$ cat src/rtl/dvp_capture_win.sv
// DVP camera capture: registers the sensor bus, packs PIX_BYTES beats per pixel, skips settle
// frames, decimates frames and crops a runtime window into a flagged pixel stream.
module dvp_capture_win #(
   parameter int DW        = 8,
   parameter int PIX_BYTES = 2,
   parameter int CNT_W     = 12,
   parameter int SKIP_FRM  = 4
) (
   input  logic                    clk,
   input  logic                    rst,
   input  logic                    cam_vsync,
   input  logic                    cam_href,
   input  logic [DW-1:0]           cam_data,
   input  logic                    cfg_en,
   input  logic [CNT_W-1:0]        win_x0,
   input  logic [CNT_W-1:0]        win_x1,
   input  logic [CNT_W-1:0]        win_y0,
   input  logic [CNT_W-1:0]        win_y1,
   input  logic [3:0]              dec_n,
   output logic [DW*PIX_BYTES-1:0] m_data,
   output logic                    m_valid,
   output logic                    m_sof,
   output logic                    m_eol,
   output logic                    frame_done,
   output logic [15:0]             frame_cnt,
   output logic                    line_err,
   output logic [2:0]              dbg_state_o
);

   localparam int OW   = DW * PIX_BYTES;
   localparam int PH_W = (PIX_BYTES > 1) ? $clog2(PIX_BYTES) : 1;
   localparam int SK_W = (SKIP_FRM > 1) ? $clog2(SKIP_FRM + 1) : 1;
   localparam logic [PH_W-1:0]  PH_LAST = PH_W'(PIX_BYTES - 1);
   localparam logic [CNT_W-1:0] CNT_MAX = '1;

   // Encoding is visible on dbg_state_o: IDLE=0, SYNC=1, SKIP=2, ARM=3, ACTIVE=4, DROP=5.
   typedef enum logic [2:0] {
      ST_IDLE   = 3'd0,
      ST_SYNC   = 3'd1,
      ST_SKIP   = 3'd2,
      ST_ARM    = 3'd3,
      ST_ACTIVE = 3'd4,
      ST_DROP   = 3'd5
   } state_t;

   // Input stage and edge detection on the registered copies
   logic          vs_q, hr_q, vs_p_q, hr_p_q;
   logic [DW-1:0] dat_q;
   logic          vs_rise, vs_fall, hr_rise, hr_fall;

   always_ff @(posedge clk) begin
      if (rst) begin
         vs_q   <= 1'b0;
         hr_q   <= 1'b0;
         vs_p_q <= 1'b0;
         hr_p_q <= 1'b0;
         dat_q  <= '0;
      end else begin
         vs_q   <= cam_vsync;
         hr_q   <= cam_href;
         vs_p_q <= vs_q;
         hr_p_q <= hr_q;
         dat_q  <= cam_data;
      end
   end

   assign vs_rise = vs_q & ~vs_p_q;
   assign vs_fall = ~vs_q & vs_p_q;
   assign hr_rise = hr_q & ~hr_p_q;
   assign hr_fall = ~hr_q & hr_p_q;

   // Packing stage: phase, shift register, x/y position of each completed pixel
   logic [PH_W-1:0]  phase_q, phase_d, ph_cur;
   logic [OW-1:0]    sh_q, sh_d, sh_next;
   logic [CNT_W-1:0] x_q, x_d, x_cur, y_q, y_d;
   logic             pix_vld_q, pix_vld_d;
   logic [OW-1:0]    pix_dat_q, pix_dat_d;
   logic [CNT_W-1:0] pix_x_q, pix_x_d, pix_y_q, pix_y_d;
   logic             line_err_q, line_err_d;

   always_comb begin
      ph_cur     = hr_rise ? '0 : phase_q;
      x_cur      = hr_rise ? '0 : x_q;
      sh_next    = (sh_q << DW) | OW'(dat_q);
      phase_d    = phase_q;
      sh_d       = sh_q;
      x_d        = x_q;
      y_d        = y_q;
      pix_vld_d  = 1'b0;
      pix_dat_d  = pix_dat_q;
      pix_x_d    = pix_x_q;
      pix_y_d    = pix_y_q;
      line_err_d = 1'b0;
      if (hr_q) begin
         sh_d = sh_next;
         if (ph_cur == PH_LAST) begin
            phase_d   = '0;
            pix_vld_d = 1'b1;
            pix_dat_d = sh_next;
            pix_x_d   = x_cur;
            pix_y_d   = y_q;
            x_d       = (x_cur == CNT_MAX) ? x_cur : x_cur + CNT_W'(1);
         end else begin
            phase_d = ph_cur + PH_W'(1);
            x_d     = x_cur;
         end
      end
      // A line ending mid-pixel drops the partial bytes
      if (hr_fall) begin
         line_err_d = (phase_q != '0);
         phase_d    = '0;
         y_d        = (y_q == CNT_MAX) ? y_q : y_q + CNT_W'(1);
      end
      if (vs_rise) phase_d = '0;
      if (vs_fall) y_d = '0;
   end

   always_ff @(posedge clk) begin
      if (rst) begin
         phase_q    <= '0;
         sh_q       <= '0;
         x_q        <= '0;
         y_q        <= '0;
         pix_vld_q  <= 1'b0;
         pix_dat_q  <= '0;
         pix_x_q    <= '0;
         pix_y_q    <= '0;
         line_err_q <= 1'b0;
      end else begin
         phase_q    <= phase_d;
         sh_q       <= sh_d;
         x_q        <= x_d;
         y_q        <= y_d;
         pix_vld_q  <= pix_vld_d;
         pix_dat_q  <= pix_dat_d;
         pix_x_q    <= pix_x_d;
         pix_y_q    <= pix_y_d;
         line_err_q <= line_err_d;
      end
   end

   // Frame control FSM with registered output stage
   state_t           state_q;
   logic [SK_W-1:0]  skip_cnt_q;
   logic [3:0]       dec_cnt_q, dec_lat_q;
   logic [CNT_W-1:0] wx0_q, wx1_q, wy0_q, wy1_q;
   logic             sof_pend_q;
   logic             m_valid_q, m_sof_q, m_eol_q, frame_done_q;
   logic [OW-1:0]    m_data_q;
   logic [15:0]      frame_cnt_q;
   logic             in_win;

   assign in_win = (pix_x_q >= wx0_q) && (pix_x_q <= wx1_q) &&
                   (pix_y_q >= wy0_q) && (pix_y_q <= wy1_q);

   always_ff @(posedge clk) begin
      if (rst) begin
         state_q      <= ST_IDLE;
         skip_cnt_q   <= '0;
         dec_cnt_q    <= '0;
         dec_lat_q    <= '0;
         wx0_q        <= '0;
         wx1_q        <= '0;
         wy0_q        <= '0;
         wy1_q        <= '0;
         sof_pend_q   <= 1'b0;
         m_valid_q    <= 1'b0;
         m_sof_q      <= 1'b0;
         m_eol_q      <= 1'b0;
         m_data_q     <= '0;
         frame_done_q <= 1'b0;
         frame_cnt_q  <= '0;
      end else begin
         m_valid_q    <= 1'b0;
         m_sof_q      <= 1'b0;
         m_eol_q      <= 1'b0;
         frame_done_q <= 1'b0;
         if (!cfg_en) begin
            state_q    <= ST_IDLE;
            sof_pend_q <= 1'b0;
            dec_cnt_q  <= '0;
         end else begin
            if (state_q == ST_ACTIVE && pix_vld_q && in_win) begin
               m_valid_q  <= 1'b1;
               m_data_q   <= pix_dat_q;
               m_sof_q    <= sof_pend_q;
               m_eol_q    <= (pix_x_q == wx1_q);
               sof_pend_q <= 1'b0;
            end
            case (state_q)
               ST_IDLE: state_q <= ST_SYNC;
               ST_SYNC: begin
                  if (vs_rise) begin
                     skip_cnt_q <= '0;
                     state_q    <= (SKIP_FRM == 0) ? ST_ARM : ST_SKIP;
                  end
               end
               ST_SKIP: begin
                  if (vs_rise) begin
                     if (skip_cnt_q + SK_W'(1) == SK_W'(SKIP_FRM)) state_q <= ST_ARM;
                     skip_cnt_q <= skip_cnt_q + SK_W'(1);
                  end
               end
               ST_ARM: begin
                  // Window and decimation are frozen for the whole upcoming frame
                  if (vs_fall) begin
                     wx0_q      <= win_x0;
                     wx1_q      <= win_x1;
                     wy0_q      <= win_y0;
                     wy1_q      <= win_y1;
                     dec_lat_q  <= dec_n;
                     state_q    <= (dec_cnt_q == '0) ? ST_ACTIVE : ST_DROP;
                     sof_pend_q <= (dec_cnt_q == '0);
                  end
               end
               ST_ACTIVE: begin
                  if (vs_rise) begin
                     frame_done_q <= 1'b1;
                     frame_cnt_q  <= frame_cnt_q + 16'd1;
                     dec_cnt_q    <= dec_lat_q;
                     sof_pend_q   <= 1'b0;
                     state_q      <= ST_ARM;
                  end
               end
               ST_DROP: begin
                  if (vs_rise) begin
                     dec_cnt_q <= dec_cnt_q - 4'd1;
                     state_q   <= ST_ARM;
                  end
               end
               default: state_q <= ST_IDLE;
            endcase
         end
      end
   end

   assign m_data      = m_data_q;
   assign m_valid     = m_valid_q;
   assign m_sof       = m_sof_q;
   assign m_eol       = m_eol_q;
   assign frame_done  = frame_done_q;
   assign frame_cnt   = frame_cnt_q;
   assign line_err    = line_err_q;
   assign dbg_state_o = state_q;

endmodule

$ cat config.mk
export PLATFORM = ihp-sg13g2
export DESIGN_NAME = dvp_capture_win
export DESIGN_NICKNAME = d
export VERILOG_FILES = /design/src/rtl/dvp_capture_win.sv
export SDC_FILE = /design/constraint.sdc
export NUM_CORES = 1
export LEC_CHECK = 0
export BUFFER_PORTS_ARGS = -buffer_cell sg13g2_buf_2
export CORE_MARGIN = 17
export CORE_UTILIZATION = 56
export CTS_CLUSTER_SIZE = 4
export DETAILED_ROUTE_END_ITERATION = 10
export PLACE_DENSITY = 0.84
export SKIP_LAST_GASP = 1
export SYNTH_ARGS = -nofsm -noshare
export SYNTH_HDL_FRONTEND = slang
export SYNTH_SLANG_ARGS = --single-unit
$ cat constraint.sdc
create_clock -name clk -period 3 [get_ports clk]
set_clock_uncertainty 0.15 [all_clocks]
set_input_delay 0.15 -clock clk [delete_from_list [all_inputs] [get_ports clk]]
set_output_delay 0.15 -clock clk [all_outputs]
set_load 0.01 [all_outputs]
==> impl_metrics.csv <==
group,metric,value,unit
clock_network,cts_tree,"done",
clock_network,cts.clk_slew.worst_paths,0.03,ns
yosys,ys_ff_latch,186,
detailed_routing,via_count,8191,
clock_network,root_buffer,"buf_8",
setup_path,max_stage_delay,0.32,ns
setup_path,crit_slowest_cell,"nand4_1",
finish,fin_nets,1530,
die,nWellTaps,0,
yosys,synth_top_area_share,53.7,%
yosys,synth_area_leader_cell,"dfrbpq_1",
detailed_routing,drt-pass1-iter-count,5,
placement,io_buffers,104,
yosys,yosys.cell_types.count,31,
die,die_w,208,um
yosys,synth_area,0.0170,mm^2
yosys,synth-seq-area-share,53.7,%
yosys,ys.warnings.count,1,
timing,hold_viol,0,
status,violations,"max-fanout violations",
die,start_util,57.4,%
detailed_routing,drt_wl_total,33.0,mm
setup_path,worstSetupPathType,"reg2reg",
detailed_routing,ant_nets,0,
finish,syn_to_final_growth,28.3,%
min_path,hold_class,"reg2reg",
pwr,irDropWorstVdd,9.11,mV
timing,drv_fanout,1,
global_routing,grt_antenna_before_repair,0,
clock_network,clock_latency,0.37,ns
timing,slew_headroom,74.1,%
setup_path,critPathArrivalTime,2.25,ns
placement,place_congestion,0.507,
setup_path,worst-path-max-fanout,7,
global_routing,grt_usage,10.4,%
global_routing,grt_pass1_wl,53.2,mm
global_routing,overflow,0,
yosys,synth_commonest_cells,"225 x nand2_1, 186 x dfrbpq_1, 139 x a21oi_1",
detailed_routing,wl_per_cell,22.5,um
yosys,syn_avg_cell_area,16.0,um^2
finish,drive_above_1_share,10.7,%
detailed_routing,drt_iter0_drc,413,
pwr,p_leak,626,nW
timing,min_period,2.14,ns
setup_path,cp-start-kind,"flip-flop",
yosys,yosysMostFrequentCell,"nand2_1",
global_routing,grt_pass1_vias,8386,
setup_path,endpoint_kind,"flip-flop",
setup_path,worstPathRequired,3.10,ns
status,status,"finished with violations",
die,num_rows,45,
global_routing,grt_max_degree,17,
timing,grt_setup_unrepaired,"false",
timing,slew_violations,0,
timing,fmax,0.467,GHz
timing,worst_pin_slew,0.649,ns
clock_network,post_cts_resized,0,
clock_network,numCtsBuffers,49,
setup_path,worst-path-buf-inv,1,
finish,fin_util,73.7,%
run,cap_violations,0,
placement,dp_hpwl,24.2,mm
clock_network,clk_path_buf_depth,3,
detailed_routing,drc_errors,0,
pwr,powerDensity,272,mW/mm^2
die,ios,105,
die,core_area,0.0296,mm^2
yosys,netlist_top_cells_area,"dfrbpq_1 54%, nand2_1 9.6%, a21oi_1 7.4%, nor2b_1 4.2%, buf_1 2.6%",
finish,diodes,0,
yosys,synth_ff_type,"dfrbpq_1",
clock_network,cts.sinks,186,
die,die_h,208,um
setup_path,cpLargestDelayFamily,"simple AND/OR/NAND/NOR gates",
timing,period_share,71.4,%
timing,setup-violations-final,0,
die,die_area,0.0433,mm^2
timing,finalSetupTns,0,ns
detailed_routing,vias_per_cell,5.58,
clock_network,cts.htree.levels,5,
setup_path,worst_path_most_repeated_cell,"nand4_1",
setup_path,crit_chain,"xnor2_1 -> nand4_1 -> nand2b_1 -> nor4_1 -> a21oi_1 -> nor2_1 -> nand4_1 -> buf_1 -> mux2_1",
yosys,synth_cells,1061,
==> worst paths after layout <==
path / start / depth (start not counted) / endpoint / slack (ns)
hold / removal: sh_q[6] / 2 / pix_dat_q[14] / 0.13
hold reg to reg: sh_q[6] / 2 / pix_dat_q[14] / 0.13
setup / recovery: pix_y_q[9] / 9 / m_data[11] / 0.86
setup reg to reg: pix_y_q[9] / 9 / m_data[11] / 0.86
==> what timing repair did <==
action                    in CTS  in global routing
hold buffers                  64                  0
setup buffers                  0                  0
hold endpoints to repair      79                  0
==> metal layers <==
layer	vias up	track usage [%]	wire, um
Metal4	2	0.389	1260
Metal1	4287	-	-
Metal5	-	0	36
Metal2	3690	26.6	17800
Metal3	212	15.6	13900
==> worst reg2reg max path, delay by kind of cell, from the launching register on <==
family | cells | stage delay (ns)
muxes | 1 | 0.17
and+or+nand+nor | 5 | 0.99
DFF | 1 | 0.25
buffers and inverters | 1 | 0.24
AOI/OAI and AO/OA | 1 | 0.09
xor gates and xnor gates | 1 | 0.14
==> cell type report <==
cell class	count	area, um^2
sequential	186	9110
fill	1286	7770
multi-input combinational	761	7050
timing repair buffer	242	2530
clock buffer	49	1500
tie	186	1350
inverter	39	212
clock inverter	6	32.7
==> cells by family after synthesis <==
family	Yosys count	share of synthesized area, %
multiplexers	20	2.14
flip-flops	186	53.7
AO/OA/AOI/OAI	192	10.8
other	1	0.0428
AND/OR/NAND/NOR	501	24.5
XOR/XNOR	48	4.10
buffers and inverters	113	4.75
==> stage by stage <==
stage	area (um^2)	setup slack [ns]	hold WS (ns)	total power, mW	instances
finish	21800	0.858	0.130	5.92	1469
global route	21800	0.700	0.121	6.07	1469
CTS	21800	0.867	0.133	5.94	1469
detailed placement	19200	0.883	0.132	3.54	1350
global placement	19200	1.02	0.128	3.54	1350
floorplan	18300	1.28	0.0901	3.49	1246
==> power breakdown <==
part           internal (mW)  total [mW]  switching, mW
Clock                   1.59        2.35          0.767
Combinational         0.0887       0.183         0.0944
Sequential              3.38        3.39        0.00935
Total                   5.05        5.92          0.870
==> placed cells by master (no fill, tap or decap), types with 23 or more instances in the layout <==
master / count
nand2b_1: 38
dlygate4sd3_1: 64
nand3_1: 23
nand2_1: 225
o21ai_1: 28
inv_1: 45
dfrbpq_1: 186
nor2b_1: 78
xnor2_1: 27
a21oi_1: 139
buf_2: 104
buf_8: 33
tiehi: 186
nor3_1: 30
buf_1: 74
nor2_1: 58
Power figures use the tool's default switching activity.
